File: src/rtl/collision_pkg.sv
// Shared scan FSM state type and default playfield geometry, used by the
// collision scanner, renderer and meteor mover.
package collision_pkg;

    typedef enum logic [1:0] {
        IDLE = 2'd0,
        SCAN = 2'd1,
        DONE = 2'd2
    } scan_state_t;

    localparam int SHIP_W      = 40;
    localparam int SHIP_H      = 15;
    localparam int METEOR_SIZE = 30;
    localparam int SCREEN_W    = 640;
    localparam int SCREEN_H    = 480;

endpackage

File: src/rtl/collision_scanner_rect_overlap.sv
// Combinational test of one meteor square against the ship rectangle: both
// objects must be fully on screen and strictly overlap (touching edges miss).
module rect_overlap #(
    parameter int X_W         = 10,
    parameter int Y_W         = 9,
    parameter int SHIP_W      = collision_pkg::SHIP_W,
    parameter int SHIP_H      = collision_pkg::SHIP_H,
    parameter int METEOR_SIZE = collision_pkg::METEOR_SIZE,
    parameter int SCREEN_W    = collision_pkg::SCREEN_W,
    parameter int SCREEN_H    = collision_pkg::SCREEN_H
) (
    input  logic [X_W-1:0] ship_x,
    input  logic [Y_W-1:0] ship_y,
    input  logic [X_W-1:0] meteor_x,
    input  logic [Y_W-1:0] meteor_y,
    input  logic           active,
    output logic           hit
);

    // One bit of headroom so edge sums never wrap.
    logic [X_W:0] sx, mx;
    logic [Y_W:0] sy, my;
    logic         on_screen, x_overlap, y_overlap;

    assign sx = {1'b0, ship_x};
    assign sy = {1'b0, ship_y};
    assign mx = {1'b0, meteor_x};
    assign my = {1'b0, meteor_y};

    assign on_screen = (mx <= (X_W+1)'(SCREEN_W - METEOR_SIZE)) &&
                       (my <= (Y_W+1)'(SCREEN_H - METEOR_SIZE)) &&
                       (sx <= (X_W+1)'(SCREEN_W - SHIP_W)) &&
                       (sy <= (Y_W+1)'(SCREEN_H - SHIP_H));

    assign x_overlap = (mx + (X_W+1)'(METEOR_SIZE) > sx) && (mx < sx + (X_W+1)'(SHIP_W));
    assign y_overlap = (my + (Y_W+1)'(METEOR_SIZE) > sy) && (my < sy + (Y_W+1)'(SHIP_H));

    assign hit = active && on_screen && x_overlap && y_overlap;

endmodule

File: src/rtl/collision_scanner.sv
// Frame-synchronous ship/meteor collision scanner: snapshots on start, tests one
// meteor per clock, holds registered results. Optional COLLISION_GRACE_EN masks hits.
module collision_scanner #(
    parameter int N_METEORS   = 6,
    parameter int X_W         = 10,
    parameter int Y_W         = 9,
    parameter int SHIP_W      = collision_pkg::SHIP_W,
    parameter int SHIP_H      = collision_pkg::SHIP_H,
    parameter int METEOR_SIZE = collision_pkg::METEOR_SIZE,
    parameter int SCREEN_W    = collision_pkg::SCREEN_W,
    parameter int SCREEN_H    = collision_pkg::SCREEN_H
`ifdef COLLISION_GRACE_EN
    ,
    parameter int GRACE_FRAMES = 60
`endif
) (
    input  logic                           clk,
    input  logic                           reset,
    input  logic                           start,
    input  logic [X_W-1:0]                 ship_x,
    input  logic [Y_W-1:0]                 ship_y,
    input  logic [X_W-1:0]                 meteor_x [N_METEORS],
    input  logic [Y_W-1:0]                 meteor_y [N_METEORS],
    input  logic [N_METEORS-1:0]           meteor_active,
    output logic                           busy,
    output logic                           done,
    output logic                           collision,
    output logic [N_METEORS-1:0]           meteor_collisions,
    output logic [$clog2(N_METEORS+1)-1:0] hit_count,
    output logic [$clog2(N_METEORS)-1:0]   first_hit_idx
`ifdef COLLISION_GRACE_EN
    ,
    output logic                           grace_active
`endif
);
    import collision_pkg::*;

    localparam int IDX_W = $clog2(N_METEORS);
    localparam int CNT_W = $clog2(N_METEORS + 1);
    localparam logic [IDX_W-1:0] LAST_IDX = IDX_W'(N_METEORS - 1);

    scan_state_t          state;
    logic [IDX_W-1:0]     idx;
    logic [X_W-1:0]       ship_x_q;
    logic [Y_W-1:0]       ship_y_q;
    logic [X_W-1:0]       meteor_x_q [N_METEORS];
    logic [Y_W-1:0]       meteor_y_q [N_METEORS];
    logic [N_METEORS-1:0] active_q, acc_mask, scan_mask, load_mask;
    logic [X_W-1:0]       sel_x;
    logic [Y_W-1:0]       sel_y;
    logic                 sel_active, sel_hit;
    logic [CNT_W-1:0]     load_count;
    logic [IDX_W-1:0]     load_first;
    logic                 load_found;

    always_comb begin
        sel_x      = '0;
        sel_y      = '0;
        sel_active = 1'b0;
        for (int i = 0; i < N_METEORS; i++) begin
            if (idx == IDX_W'(i)) begin
                sel_x      = meteor_x_q[i];
                sel_y      = meteor_y_q[i];
                sel_active = active_q[i];
            end
        end
    end

    rect_overlap #(
        .X_W(X_W), .Y_W(Y_W), .SHIP_W(SHIP_W), .SHIP_H(SHIP_H),
        .METEOR_SIZE(METEOR_SIZE), .SCREEN_W(SCREEN_W), .SCREEN_H(SCREEN_H)
    ) u_overlap (
        .ship_x(ship_x_q), .ship_y(ship_y_q),
        .meteor_x(sel_x), .meteor_y(sel_y),
        .active(sel_active), .hit(sel_hit)
    );

    // Accumulated mask including the meteor tested this cycle.
    always_comb begin
        scan_mask = acc_mask;
        for (int i = 0; i < N_METEORS; i++) begin
            if (idx == IDX_W'(i)) scan_mask[i] = sel_hit;
        end
    end

`ifdef COLLISION_GRACE_EN
    localparam int GRACE_W = $clog2(GRACE_FRAMES + 1);
    logic [GRACE_W-1:0] grace_cnt;
    assign load_mask    = (grace_cnt != '0) ? '0 : scan_mask;
    assign grace_active = (grace_cnt != '0);
`else
    assign load_mask = scan_mask;
`endif

    always_comb begin
        load_count = '0;
        load_first = '0;
        load_found = 1'b0;
        for (int i = 0; i < N_METEORS; i++) begin
            if (load_mask[i]) begin
                load_count = load_count + CNT_W'(1);
                if (!load_found) begin
                    load_first = IDX_W'(i);
                    load_found = 1'b1;
                end
            end
        end
    end

    // Results load on the edge into DONE so they are valid alongside the done pulse.
    always_ff @(posedge clk or posedge reset) begin
        if (reset) begin
            state             <= IDLE;
            idx               <= '0;
            busy              <= 1'b0;
            done              <= 1'b0;
            collision         <= 1'b0;
            meteor_collisions <= '0;
            hit_count         <= '0;
            first_hit_idx     <= '0;
            ship_x_q          <= '0;
            ship_y_q          <= '0;
            active_q          <= '0;
            acc_mask          <= '0;
            for (int i = 0; i < N_METEORS; i++) begin
                meteor_x_q[i] <= '0;
                meteor_y_q[i] <= '0;
            end
`ifdef COLLISION_GRACE_EN
            grace_cnt         <= '0;
`endif
        end else begin
            case (state)
                IDLE: begin
                    if (start) begin
                        state    <= SCAN;
                        busy     <= 1'b1;
                        idx      <= '0;
                        acc_mask <= '0;
                        ship_x_q <= ship_x;
                        ship_y_q <= ship_y;
                        active_q <= meteor_active;
                        for (int i = 0; i < N_METEORS; i++) begin
                            meteor_x_q[i] <= meteor_x[i];
                            meteor_y_q[i] <= meteor_y[i];
                        end
                    end
                end
                SCAN: begin
                    acc_mask <= scan_mask;
                    if (idx == LAST_IDX) begin
                        state             <= DONE;
                        idx               <= '0;
                        done              <= 1'b1;
                        meteor_collisions <= load_mask;
                        collision         <= |load_mask;
                        hit_count         <= load_count;
                        first_hit_idx     <= load_first;
`ifdef COLLISION_GRACE_EN
                        if (grace_cnt != '0)
                            grace_cnt <= grace_cnt - GRACE_W'(1);
                        else if (scan_mask != '0)
                            grace_cnt <= GRACE_W'(GRACE_FRAMES);
`endif
                    end else begin
                        idx <= idx + IDX_W'(1);
                    end
                end
                DONE: begin
                    state <= IDLE;
                    busy  <= 1'b0;
                    done  <= 1'b0;
                end
                default: state <= IDLE;
            endcase
        end
    end

endmodule

File: config.mk
export PLATFORM = ihp-sg13g2
export DESIGN_NAME = collision_scanner
export DESIGN_NICKNAME = d
export VERILOG_FILES = /design/src/rtl/collision_pkg.sv /design/src/rtl/collision_scanner_rect_overlap.sv /design/src/rtl/collision_scanner.sv
export SDC_FILE = /design/constraint.sdc
export NUM_CORES = 1
export LEC_CHECK = 0
export ABC_AREA = 1
export BUFFER_PORTS_ARGS = -buffer_cell sg13g2_buf_4
export CORE_ASPECT_RATIO = 1.2
export CORE_MARGIN = 22
export CORE_UTILIZATION = 50
export DETAILED_ROUTE_END_ITERATION = 10
export PLACE_DENSITY = 0.7
export SLEW_MARGIN = 20
export SYNTH_ARGS = -nofsm -noshare
export SYNTH_HDL_FRONTEND = slang
export SYNTH_SLANG_ARGS = --single-unit
File: constraint.sdc
create_clock -name clk -period 4.85 [get_ports clk]
set_input_delay 0.485 -clock clk [delete_from_list [all_inputs] [get_ports clk]]
set_output_delay 0.485 -clock clk [all_outputs]
set_load 0.01 [all_outputs]
File: ihp-sg13g2_excerpts/config.mk
# From ihp-sg13g2/config.mk (excerpt)
# The design's config.mk overrides what is set with ?=.
export DONT_USE_CELLS += \
sg13g2_lgcp_1 \
sg13g2_sighold \
sg13g2_slgcp_1 \
sg13g2_dfrbp_2
export MIN_ROUTING_LAYER    ?= Metal2
export MAX_ROUTING_LAYER    ?= Metal5
File: ihp-sg13g2_excerpts/tech.lef
# From ihp-sg13g2/lef/sg13g2_tech.lef (excerpt)
LAYER Metal2
  TYPE ROUTING ;
  DIRECTION VERTICAL ;
  PITCH 0.48 ;
  WIDTH 0.20 ;
END Metal2
LAYER Metal3
  TYPE ROUTING ;
  DIRECTION HORIZONTAL ;
  PITCH 0.42 ;
  WIDTH 0.20 ;
END Metal3
LAYER Metal4
  TYPE ROUTING ;
  DIRECTION VERTICAL ;
  PITCH 0.48 ;
  WIDTH 0.20 ;
END Metal4
LAYER Metal5
  TYPE ROUTING ;
  DIRECTION HORIZONTAL ;
  PITCH 0.42 ;
  WIDTH 0.20 ;
END Metal5
# From ihp-sg13g2/lef/sg13g2_stdcell.lef (excerpt)
SITE CoreSite
  CLASS CORE ;
  SIZE 0.48 BY 3.78 ;
END CoreSite
File: ihp-sg13g2_excerpts/setRC.tcl
# From ihp-sg13g2/setRC.tcl (excerpt)
# kohm/um and pF/um, for estimates until the routed wires are extracted.
set_layer_rc -layer Metal2 -resistance 2.53519E-03 -capacitance 1.69121E-04
set_layer_rc -layer Metal3 -resistance 1.54329E-03 -capacitance 1.82832E-04
set_layer_rc -layer Metal4 -resistance 6.31424E-04 -capacitance 1.66454E-04
set_layer_rc -layer Metal5 -resistance 6.84051E-04 -capacitance 8.57431E-05
set_wire_rc -signal -resistance 2.07259E-03 -capacitance 1.73072E-04
set_wire_rc -clock -resistance 2.48603E-03 -capacitance 1.44812E-04
File: ihp-sg13g2_excerpts/cells.lib
/* An excerpt, not the whole library; the values are those that the flow read. It holds, for a
   selection of cell families, the type with the most total area after synthesis of run 1. It also
   covers part of the worst setup path after layout of run 1. Delay tables are given for some arcs
   of that path, cut to the rows and columns near its slews and loads. Where several tables fit an
   arc's edges, the slowest sets its delay; tables that set no delay on this path are left out.
   Everything else is left out. */
/* ihp-sg13g2/lib/sg13g2_stdcell_typ_1p20V_25C.lib */
library (sg13g2_stdcell_typ_1p20V_25C) {
  delay_model : table_lookup;
  capacitive_load_unit (1,pf);
  leakage_power_unit : "1pW";
  time_unit : "1ns";
  voltage_unit : "1V";
  nom_temperature : 25;
  nom_voltage : 1.2;
  operating_conditions (sg13g2_stdcell_typ_1p20V_25C) {
    process : 1;
    temperature : 25;
    voltage : 1.2;
  }
  lu_table_template (TIMING_DELAY_7x7ds1) {
    variable_1 : input_net_transition;
    variable_2 : total_output_net_capacitance;
  }
  cell (sg13g2_dfrbpq_1) {
    area : 48.9888;
    cell_leakage_power : 510.516;
    pin (Q) {
      direction : "output";
      function : "IQ";
      max_capacitance : 0.3;
      timing () {
        related_pin : "CLK";
        timing_sense : non_unate;
        timing_type : rising_edge;
        cell_rise (TIMING_DELAY_7x7ds1) {
          index_1 ("0.0186, 0.0966");
          index_2 ("0.039, 0.0648, 0.108");
          values ( \
            "0.264872, 0.336742, 0.456284", \
            "0.303134, 0.374646, 0.494267" \
          );
        }
      }
    }
    pin (CLK) {
      direction : "input";
      capacitance : 0.00276968;
    }
    pin (D) {
      direction : "input";
      capacitance : 0.00141962;
    }
    pin (RESET_B) {
      direction : "input";
      capacitance : 0.00508666;
    }
    ff (IQ,IQN) {
      clear : "RESET_B'";
      clocked_on : "CLK";
      next_state : "D";
    }
  }
  cell (sg13g2_inv_4) {
    area : 10.8864;
    pin (Y) {
      direction : "output";
      function : "!(A)";
      max_capacitance : 1.2;
      timing () {
        related_pin : "A";
        timing_sense : negative_unate;
        timing_type : combinational;
        cell_rise (TIMING_DELAY_7x7ds1) {
          index_1 ("0.0966, 0.174");
          index_2 ("0.001, 0.0936");
          values ( \
            "0.031066, 0.126824", \
            "0.0379709, 0.16034" \
          );
        }
      }
    }
    pin (A) {
      direction : "input";
      capacitance : 0.0112211;
    }
  }
  cell (sg13g2_mux2_1) {
    area : 18.144;
    cell_leakage_power : 246.339;
    pin (X) {
      direction : "output";
      function : "(!S*A0)+(S*A1)";
      max_capacitance : 0.3;
    }
    pin (A0) {
      direction : "input";
      capacitance : 0.00278055;
    }
    pin (A1) {
      direction : "input";
      capacitance : 0.00288461;
    }
    pin (S) {
      direction : "input";
      capacitance : 0.00505031;
    }
  }
  cell (sg13g2_nand2_1) {
    area : 7.2576;
    cell_leakage_power : 81.2456;
    pin (Y) {
      direction : "output";
      function : "!(A*B)";
      max_capacitance : 0.3;
    }
    pin (A) {
      direction : "input";
      capacitance : 0.00288593;
    }
    pin (B) {
      direction : "input";
      capacitance : 0.00297812;
    }
  }
  cell (sg13g2_nand2_2) {
    area : 10.8864;
    pin (Y) {
      direction : "output";
      function : "!(A*B)";
      max_capacitance : 0.6;
      timing () {
        related_pin : "A";
        timing_sense : negative_unate;
        timing_type : combinational;
        cell_rise (TIMING_DELAY_7x7ds1) {
          index_1 ("0.0186, 0.0966");
          index_2 ("0.001, 0.0468, 0.078");
          values ( \
            "0.0204448, 0.0866931, 0.130066", \
            "0.0389719, 0.129352, 0.17423" \
          );
        }
      }
    }
    pin (A) {
      direction : "input";
      capacitance : 0.00559162;
    }
    pin (B) {
      direction : "input";
      capacitance : 0.00571313;
    }
  }
  cell (sg13g2_o21ai_1) {
    area : 9.072;
    pin (Y) {
      direction : "output";
      function : "!((A1+A2)*B1)";
      max_capacitance : 0.3;
      timing () {
        related_pin : "B1";
        timing_sense : negative_unate;
        timing_type : combinational;
        when : "(!A1 * A2)";
        cell_fall (TIMING_DELAY_7x7ds1) {
          index_1 ("0.0186, 0.0966");
          index_2 ("0.001, 0.0234");
          values ( \
            "0.0305325, 0.125421", \
            "0.0513187, 0.164905" \
          );
        }
      }
    }
    pin (A1) {
      direction : "input";
      capacitance : 0.00337155;
    }
    pin (A2) {
      direction : "input";
      capacitance : 0.0033406;
    }
    pin (B1) {
      direction : "input";
      capacitance : 0.00320963;
    }
  }
}
# Use of the excerpt's cells after synthesis of run 1

Instances and area:

| library cell     | number | area of all instances (sq um) |
|---|---|---|
| dfrbpq_1         | 165    | 8083.2 |
| mux2_1           | 103    | 1868.8 |
| nand2_1          | 146    | 1059.6 |
| o21ai_1          | 44     | 399.2 |
| nand2_2          | 24     | 261.3 |
| inv_4            | 3      | 32.7 |
| other types (31) | 417    | 3868.7 |
| total            | 902    | 15573.4 |

# Slew, load and delay along the final worst setup path of run 1

Loads are pin plus wire capacitance. Wire resistance can move a delay away from a plain table lookup.

Path kind: register to register
Clock arrival at the launching flip-flop: 0.3652 ns

Arc by arc:

| library cell  | pins     | edge in and out | input wire delay (ns) | input transition (ns) | load capacitance (pF) | arc delay (ns) |
|---|---|---|---|---|---|---|
| dfrbpq_1      | CLK -> Q | rise -> rise    | 0.0000                | 0.0247                | 0.0533                | 0.3075 |
| nor3_2        | B -> Y   | rise -> fall    | 0.0002                | 0.2203                | 0.0480                | 0.1791 |
| buf_1         | A -> X   | fall -> fall    | 0.0002                | 0.1230                | 0.0445                | 0.1954 |
| buf_1         | A -> X   | fall -> fall    | 0.0007                | 0.1431                | 0.0424                | 0.1967 |
| nand2_1       | A -> Y   | fall -> rise    | 0.0012                | 0.1368                | 0.0056                | 0.0693 |
| o21ai_1       | B1 -> Y  | rise -> fall    | 0.0001                | 0.0534                | 0.0056                | 0.0610 |
| a21oi_1       | B1 -> Y  | fall -> rise    | 0.0001                | 0.0675                | 0.0035                | 0.0767 |
| nand3_1       | A -> Y   | rise -> fall    | 0.0000                | 0.0669                | 0.0304                | 0.2446 |
| inv_1         | A -> Y   | fall -> rise    | 0.0007                | 0.2652                | 0.0099                | 0.1104 |
| o21ai_1       | B1 -> Y  | rise -> fall    | 0.0000                | 0.0898                | 0.0042                | 0.0652 |
| o21ai_1       | A2 -> Y  | fall -> rise    | 0.0000                | 0.0596                | 0.0037                | 0.0936 |
| nand2_1       | A -> Y   | rise -> fall    | 0.0000                | 0.0775                | 0.0038                | 0.0607 |
| (+7 left out) | -        | -               | -                     | -                     | -                     | - |
| nand2_2       | A -> Y   | rise -> fall    | 0.0001                | 0.0420                | 0.0371                | 0.1179 |
| inv_4         | A -> Y   | fall -> rise    | 0.0004                | 0.1211                | 0.0127                | 0.0464 |
| nand3_1       | C -> Y   | rise -> fall    | 0.0001                | 0.0369                | 0.0138                | 0.1412 |
| nand3_1       | B -> Y   | fall -> rise    | 0.0001                | 0.1354                | 0.0089                | 0.0961 |
| nand2_1       | A -> Y   | rise -> fall    | 0.0001                | 0.0712                | 0.0073                | 0.0754 |
| nand2_1       | A -> Y   | fall -> rise    | 0.0000                | 0.0646                | 0.0051                | 0.0493 |
| nand2_1       | A -> Y   | rise -> fall    | 0.0000                | 0.0391                | 0.0073                | 0.0639 |
| nand2_1       | A -> Y   | fall -> rise    | 0.0001                | 0.0556                | 0.0098                | 0.0620 |
| nand2_2       | A -> Y   | rise -> fall    | 0.0001                | 0.0645                | 0.0079                | 0.0570 |
| nand2_2       | B -> Y   | fall -> rise    | 0.0001                | 0.0531                | 0.0073                | 0.0454 |
| nand2_1       | A -> Y   | rise -> fall    | 0.0001                | 0.0339                | 0.0066                | 0.0592 |
| nand2_2       | A -> Y   | fall -> rise    | 0.0001                | 0.0503                | 0.0017                | 0.0292 |

Arrival: 3.4935 ns
Data required time: 5.1073 ns
Slack: 1.6139 ns

==> key figures, run 1 <==
Status
  – Outcome: finished with violations
  – Failing checks: fanout limit

Synth
  – Most repeated cell in the gate-level netlist after synthesis: dfrbpq_1
  – Post-synth top flop: dfrbpq_1
  – Synth cell count leaders: 165 x dfrbpq_1, 146 x nand2_1, 103 x mux2_1, 83 x nor2_1, 67 x inv_1
  – YS warnings: 1
  – Post-Syn Area: around 16000 um^2
  – Post-Syn Area per Cell: 17.3 um^2
  – Synth area leader: dfrbpq_1
  – Post-synthesis net count: roughly 1000
  – Synthesized flop and latch total: 165
  – XOR/XNOR Fraction of Synth Area: roughly 1.7%
  – Post-synth top area share: roughly 52%
  – Complex-gate fraction of the synthesized area: between 9 and 10%
  – Simple logic cell fraction of the synthesized area: 19.2%
  – Mux share of post-synthesis cell area: 12.0%
  – Main combinational cell family by area after synthesis: simple AND/OR/NAND/NOR gates
  – Synth area leaders: dfrbpq_1 52%, mux2_1 12%, nand2_1 6.8%
  – Mapped Cells: 902
  – Yosys cell types: 37
  – Seq/Total Area, Yosys: 51.9%

Finish
  – Ant diodes: 0
  – FF/Latch Area: 8080 um^2
  – # fillers: 1518
  – Share of cells above drive strength 1: 22.6%
  – Final Util: around 64%
  – Nets: roughly 1300
  – Multi-input combinational cell area: 6530 um^2
  – P&R area growth vs syn: 24.1%
  – Finished Layout Cells: ~1100

Drt
  – DR vias: approximately 6900
  – DRT Pass-1 Iters: 4
  – Routed vias/inst: 6.03
  – Total Wirelength: about 33 mm
  – Antenna-violating nets left: 0
  – Starting DRC count in detailed routing: 343
  – DRC viols: 0
  – Drt wl/cell: approximately 29 um

CTS
  – Clock Latency Late Sink: 0.38 ns
  – CTS sink cnt: between 150 and 200
  – Buffer count from post-CTS setup fixing: 0
  – Resized Gates After CTS: 0
  – H-tree Lvls: 5
  – CTS max path bufs: 3
  – CTS root buf: buf_8
  – TritonCTS clock tree: done
  – Hold-fix buffers, CTS: 0
  – Clock-pin slew on the worst setup and hold paths: 0.03 ns
  – TritonCTS Buffers: between 40 and 50

Power and ir drop
  – Sequential share of power: roughly 46%
  – Max VDD drop: about 5600 uV
  – PD cells: 340 nW/um^2
  – P_int: 4.65 mW
  – Clock power frac: a little over a fifth
  – Sw frac: between 20% and 30%
  – Leak pwr: 842 nW
  – Gate power share: between 30% and 40%
  – Switch Pwr: 1.92 mW

Timing
  – RSZ-0062 raised after global routing: false
  – Max-fanout violation count: 1
  – Post-layout min period: approximately 3.2 ns
  – Clk_skew: 0.0112 ns
  – Fin crit share: between 60% and 70%
  – Slew headroom: around 78%
  – Final setup violation count: 0
  – Fin. Hold Viols: 0
  – Pins over their slew limit: 0
  – Max Clock Freq: roughly 310 MHz
  – Final WS setup: between 1.5 and 2 ns
  – Final setup TNS: 0 ns
  – Worst Max-Slew Pin Slew: between 0.5 and 0.6 ns

GRT
  – First-pass GRT wire length: around 50 mm
  – Largest net degree at the start of global routing: 17
  – Initial antenna violation count: 0
  – Total routing usage reported by global routing: under 10%
  – Grt ovf: 0
  – Vias in the first global route: around 7200

Worst setup path
  – Delay of the slowest cell on the worst path: around 0.31 ns
  – Crit Path Class: register to register
  – CP Data Arrival Time: around 3.5 ns
  – Nature of the critical path endpoint: register
  – Critical Path Fanout Max: 8
  – CP startpoint kind: register
  – Worst path slowest cell: dfrbpq_1
  – Worst EP required: 5.11 ns
  – Worst path most repeated cell: nand2_1

Place
  – Placed Instances: 1084
  – Pre-CTS setup slack: roughly 1.7 ns
  – Hpwl dp: 26.8 mm
  – Gpl congestion: 0.559
  – PortBufs: around 160

Die
  – I/O Pins: roughly 160
  – Die ar.: slightly below 50000 um^2
  – Die Y: between 200 and 250 um
  – Starting Density: roughly 51%
  – Die Wd: around 210 um
  – Num rows: 50
  – Tap cell count: 0
  – Core ar.: ~30000 um^2

Min path
  – Worst Hold Class: register to register

Job
  – Max-Cap Viols: 0
[layer usage]
layer	routed length (um)	GRT usage (%)	vias to the layer above	share of wire, %
Metal5	16	0	-	0.048
Metal4	908	0.166	2	2.7
Metal3	15800	15.3	141	47
Metal2	16600	22.2	3096	50
Metal1	-	-	3621	-
[critical path, delay by kind of cell (launching register included)]
family	cells	cell delay (ns)
flip-flops	1	0.31
AO/OA/AOI/OAI	4	0.30
AND/OR/NAND/NOR	22	1.98
buffers and inverters	4	0.56
[final cells by class]
type / count / share of cell area, %
flip-flops and latches: 165 / 41.8
multi-input cells: 622 / 33.8
repair buffers: 225 / 14.3
clock buffers: 49 / 7.78
inverters: 72 / 2.19
clock inverters: 5 / 0.141
[state kept, by name, indices dropped and copies added (netlist names), 2 cells and up]
signal and count:
acc_mask 6, active_q 6, first_hit_idx 3, hit_count 3
idx 3, meteor_collisions 6, meteor_x_q 60, meteor_y_q 54
ship_x_q 10, ship_y_q 9, state 2
[placed cells by master, fill, tap and decap left out, types with 3 or more instances in the layout]
| cell type | instances |
|---|---|
| a22oi_1 | 38 |
| nand2_2 | 24 |
| buf_16 | 16 |
| nand2_1 | 146 |
| dfrbpq_1 | 165 |
| inv_1 | 72 |
| buf_4 | 156 |
| and3_1 | 3 |
| nor2b_1 | 8 |
| nor2b_2 | 4 |
| nand3_1 | 38 |
| and2_1 | 3 |
| nor2_1 | 83 |
| buf_8 | 33 |
| a21oi_1 | 60 |
| buf_1 | 69 |
| xnor2_1 | 15 |
| mux2_1 | 103 |
| nand2b_1 | 10 |
| o21ai_1 | 44 |
| nor3_1 | 9 |
| nand4_1 | 4 |
| xor2_1 | 3 |
| nor2_2 | 7 |
| inv_4 | 3 |
| nor3_2 | 9 |
[metrics by stage]
stage,cell area [um^2],hold WS [ns],total power [mW]
after CTS,19300,0.271,6.57
after global placement,17800,0.281,5.09
after floorplan,15600,0.266,4.62
after global routing,19300,0.265,6.94
after detailed placement,17800,0.282,5.13
final,19300,0.287,6.56
[cell families (layout without fill, tap and decap cells)]
| group | count (synthesis) | in the layout |
|---|---|---|
| buffers and inverters | 115 | 351 |
| DFF | 165 | 165 |
| and+or+nand+nor | 355 | 355 |
| xor gates and xnor gates | 18 | 18 |
| muxes | 103 | 103 |
| AOI/OAI and AO/OA | 146 | 146 |
[final timing paths]
path / from / to / slack, ns / depth (start not counted)
min reg2reg: acc_mask[5]$_DFFE_PP0P_ / acc_mask[5]$_DFFE_PP0P_ / 0.29 / 2
max: idx[1]$_DFFE_PP0P_ / hit_count[1]$_DFFE_PP0P_ / 1.61 / 30
min: acc_mask[5]$_DFFE_PP0P_ / acc_mask[5]$_DFFE_PP0P_ / 0.29 / 2
min in group asynchronous: reset / meteor_y_q[52]$_DFFE_PP0P_ / 0.50 / 2
max reg2reg: idx[1]$_DFFE_PP0P_ / hit_count[1]$_DFFE_PP0P_ / 1.61 / 30
max in group asynchronous: reset / ship_x_q[0]$_DFFE_PP0P_ / 3.33 / 6
[power groups by stage]
stage,clock (mW),combinational (mW),sequential (mW)
after detailed placement,0,2.13,3.00
after global placement,0,2.09,3.00
after CTS,1.44,2.14,3.00
after floorplan,0,1.72,2.90
after global routing,1.50,2.40,3.05
final,1.43,2.15,2.98
Power figures use the tool's default switching activity.
==> inputs of run 2 (changes only) <==
Clock period 4.85 ns to 3.1 ns, I/O delays scaled along.
==> key figures, run 2 (synthesis gave the netlist of run 1 again) <==
Status
  – Failing checks: fanout limit
  – Outcome: finished with violations

Finish
  – Nets: between 1000 and 1500
  – Multi-input combinational cell area: about 6500 um^2
  – Ant diodes: 0
  – Share of cells above drive strength 1: roughly a quarter
  – Largest Register: meteor_x_q
  – FF/Latch Area: 8090 um^2
  – Largest regs: meteor_x_q (60), meteor_y_q (54), ship_x_q (10)
  – Commonest non-fill, non-tap cell in the layout: dfrbpq_1
  – Max FFs per register: 60
  – # fillers: approximately 1500
  – P&R area growth vs syn: 25.5%
  – Most frequent cells in the layout: 162 x dfrbpq_1, 156 x buf_4, 145 x nand2_1, 103 x mux2_1, 85 x buf_1

CTS
  – TritonCTS clock tree: done
  – TritonCTS Buffers: a little under 50
  – Clock Latency Late Sink: 0.37 ns
  – Clock-pin slew on the worst setup and hold paths: 0.03 ns
  – CTS root buf: buf_8
  – H-tree Lvls: 5
  – CTS max path bufs: 3
  – CTS sink cnt: about 170

Place
  – Hpwl dp: 27.2 mm
  – PortBufs: 156
  – Gpl congestion: 0.555

Drt
  – Antenna-violating nets left: 0
  – Total Wirelength: 33.8 mm
  – DRC viols: 0
  – DR vias: 7076
  – DRT Pass-1 Iters: 5
  – Drt wl/cell: 29.1 um
  – Routed vias/inst: approximately 6.1
  – Starting DRC count in detailed routing: about 370

GRT
  – Total routing usage reported by global routing: a little under a tenth
  – First-pass GRT wire length: 50.9 mm
  – Vias in the first global route: roughly 7400
  – Largest net degree at the start of global routing: 17
  – Initial antenna violation count: 0
  – Grt ovf: 0

Worst setup path
  – Top delay family on crit path: simple AND/OR/NAND/NOR gates
  – Critical Path Fanout Max: 7
  – Sum of buffers and inverters on the critical path: 2
  – CP startpoint kind: register
  – Nature of the critical path endpoint: register
  – Worst R2R Path Depth: 26
  – R2r setup slk: 0.24 ns
  – Worst EP required: around 3.4 ns
  – Crit Path Class: register to register
  – CP Data Arrival Time: roughly 3.1 ns
  – Reg-to-Reg Start: idx[1]$_DFFE_PP0P_
  – R2R Path End: hit_count[1]$_DFFE_PP0P_
  – Worst path slowest cell: nand3_1
  – Delay of the slowest cell on the worst path: 0.29 ns
  – Worst path most repeated cell: nand2_2
  – Levels on crit path: 26

Timing
  – Worst Max-Slew Pin Slew: ~0.51 ns
  – Post-layout min period: roughly 2.9 ns
  – Max-fanout violation count: 1
  – Fin crit share: roughly 90%
  – RSZ-0062 raised after global routing: false
  – Clk_skew: around 0.0084 ns
  – WHS: 0.117 ns
  – Final setup TNS: 0 ns
  – Final setup violation count: 0
  – Pins over their slew limit: 0
  – Max Clock Freq: 349 MHz
  – Slew headroom: 79.6%
  – Fin. Hold Viols: 0

Die
  – Core ar.: ~30000 um^2
  – Tap cell count: 0
  – Starting Density: 51.2%
  – Die Wd: 205 um
  – Die Y: 237 um
  – I/O Pins: 157
  – Num rows: 50
  – Die ar.: 48700 um^2

Power and ir drop
  – Leak pwr: 841 nW
  – Switch Pwr: 3.04 mW
  – Gate power share: between 30% and 40%
  – Clock power frac: a little over a fifth
  – Sequential share of power: 45.2%
  – Sw frac: about 29%
  – PD cells: between 500 and 600 nW/um^2
  – P_int: about 7.3 mW
  – Max VDD drop: about 17000 uV

Min path
  – Worst Hold Class: primary input to register
  – Hold endpoint: meteor_x_q[20]$_DFFE_PP0P_
  – Hold Crit Start: meteor_x[20]
  – Number of instances on the worst hold path: 3

Job
  – Max-Cap Viols: 0
==> run 2: final cells by class <==
cell class | count | share of cell area (%)
clock inverters | 5 | 0.139
multi-input cells | 622 | 33.4
repair buffers | 249 | 15.2
clock buffers | 49 | 7.69
flip-flops and latches | 165 | 41.4
inverters | 72 | 2.17
==> run 2: what timing repair did <==
| action | CTS | global route |
|---|---|---|
| endpoints found under the setup margin | 0 | 3 |
| gates resized for setup | 0 | 8 |
| hold buffers | 0 | 0 |
| setup buffers | 0 | 13 |
==> run 2: metal layers <==
metal	wire, um	global-route usage [%]	vias up
Metal4	1030	0.111	5
Metal3	15700	15.7	160
Metal2	17000	22.2	3238
Metal5	15	0	-
Metal1	-	-	3673
==> run 2: worst max-delay path by stage <==
stage | start | slack (ns) | end
2_1_floorplan | idx[2]$_DFFE_PP0P_ | 0.72 | hit_count[1]$_DFFE_PP0P_
3_3_place_gp | idx[2]$_DFFE_PP0P_ | 0.23 | hit_count[1]$_DFFE_PP0P_
3_5_place_dp | idx[2]$_DFFE_PP0P_ | 0.16 | hit_count[2]$_DFFE_PP0P_
4_1_cts | idx[2]$_DFFE_PP0P_ | 0.14 | hit_count[1]$_DFFE_PP0P_
5_1_grt | idx[1]$_DFFE_PP0P_ | 0.0007 | hit_count[1]$_DFFE_PP0P_
6_report | idx[1]$_DFFE_PP0P_ | 0.24 | hit_count[1]$_DFFE_PP0P_
==> run 2: worst min-delay path, delay by kind of cell <==
kind | cells | cell delay, ns
buffers and inverters | 1 | 0.06
and+or+nand+nor | 1 | 0.06
AOI/OAI and AO/OA | 1 | 0.03
==> run 2: power by group through the flow <==
stage               sequential, mW  clock [mW]  combinational [mW]
floorplan                     4.52           0                2.69
global placement              4.73           0                3.28
detailed placement            4.73           0                3.34
CTS                           4.71        2.25                3.37
global route                  4.79        2.35                3.82
finish                        4.70        2.23                3.45
==> run 2: stage by stage <==
step                power [mW]  instances  cell area [um^2]  setup slack [ns]  util [%]
finish                    10.4       1162             19600             0.237      64.3
global route              11.0       1162             19600          0.000676      64.3
CTS                       10.3       1149             19400             0.139      63.9
detailed placement        8.06       1095             17900             0.157      58.9
global placement          8.00       1095             17900             0.232      58.9
floorplan                 7.21        902             15600             0.724         -
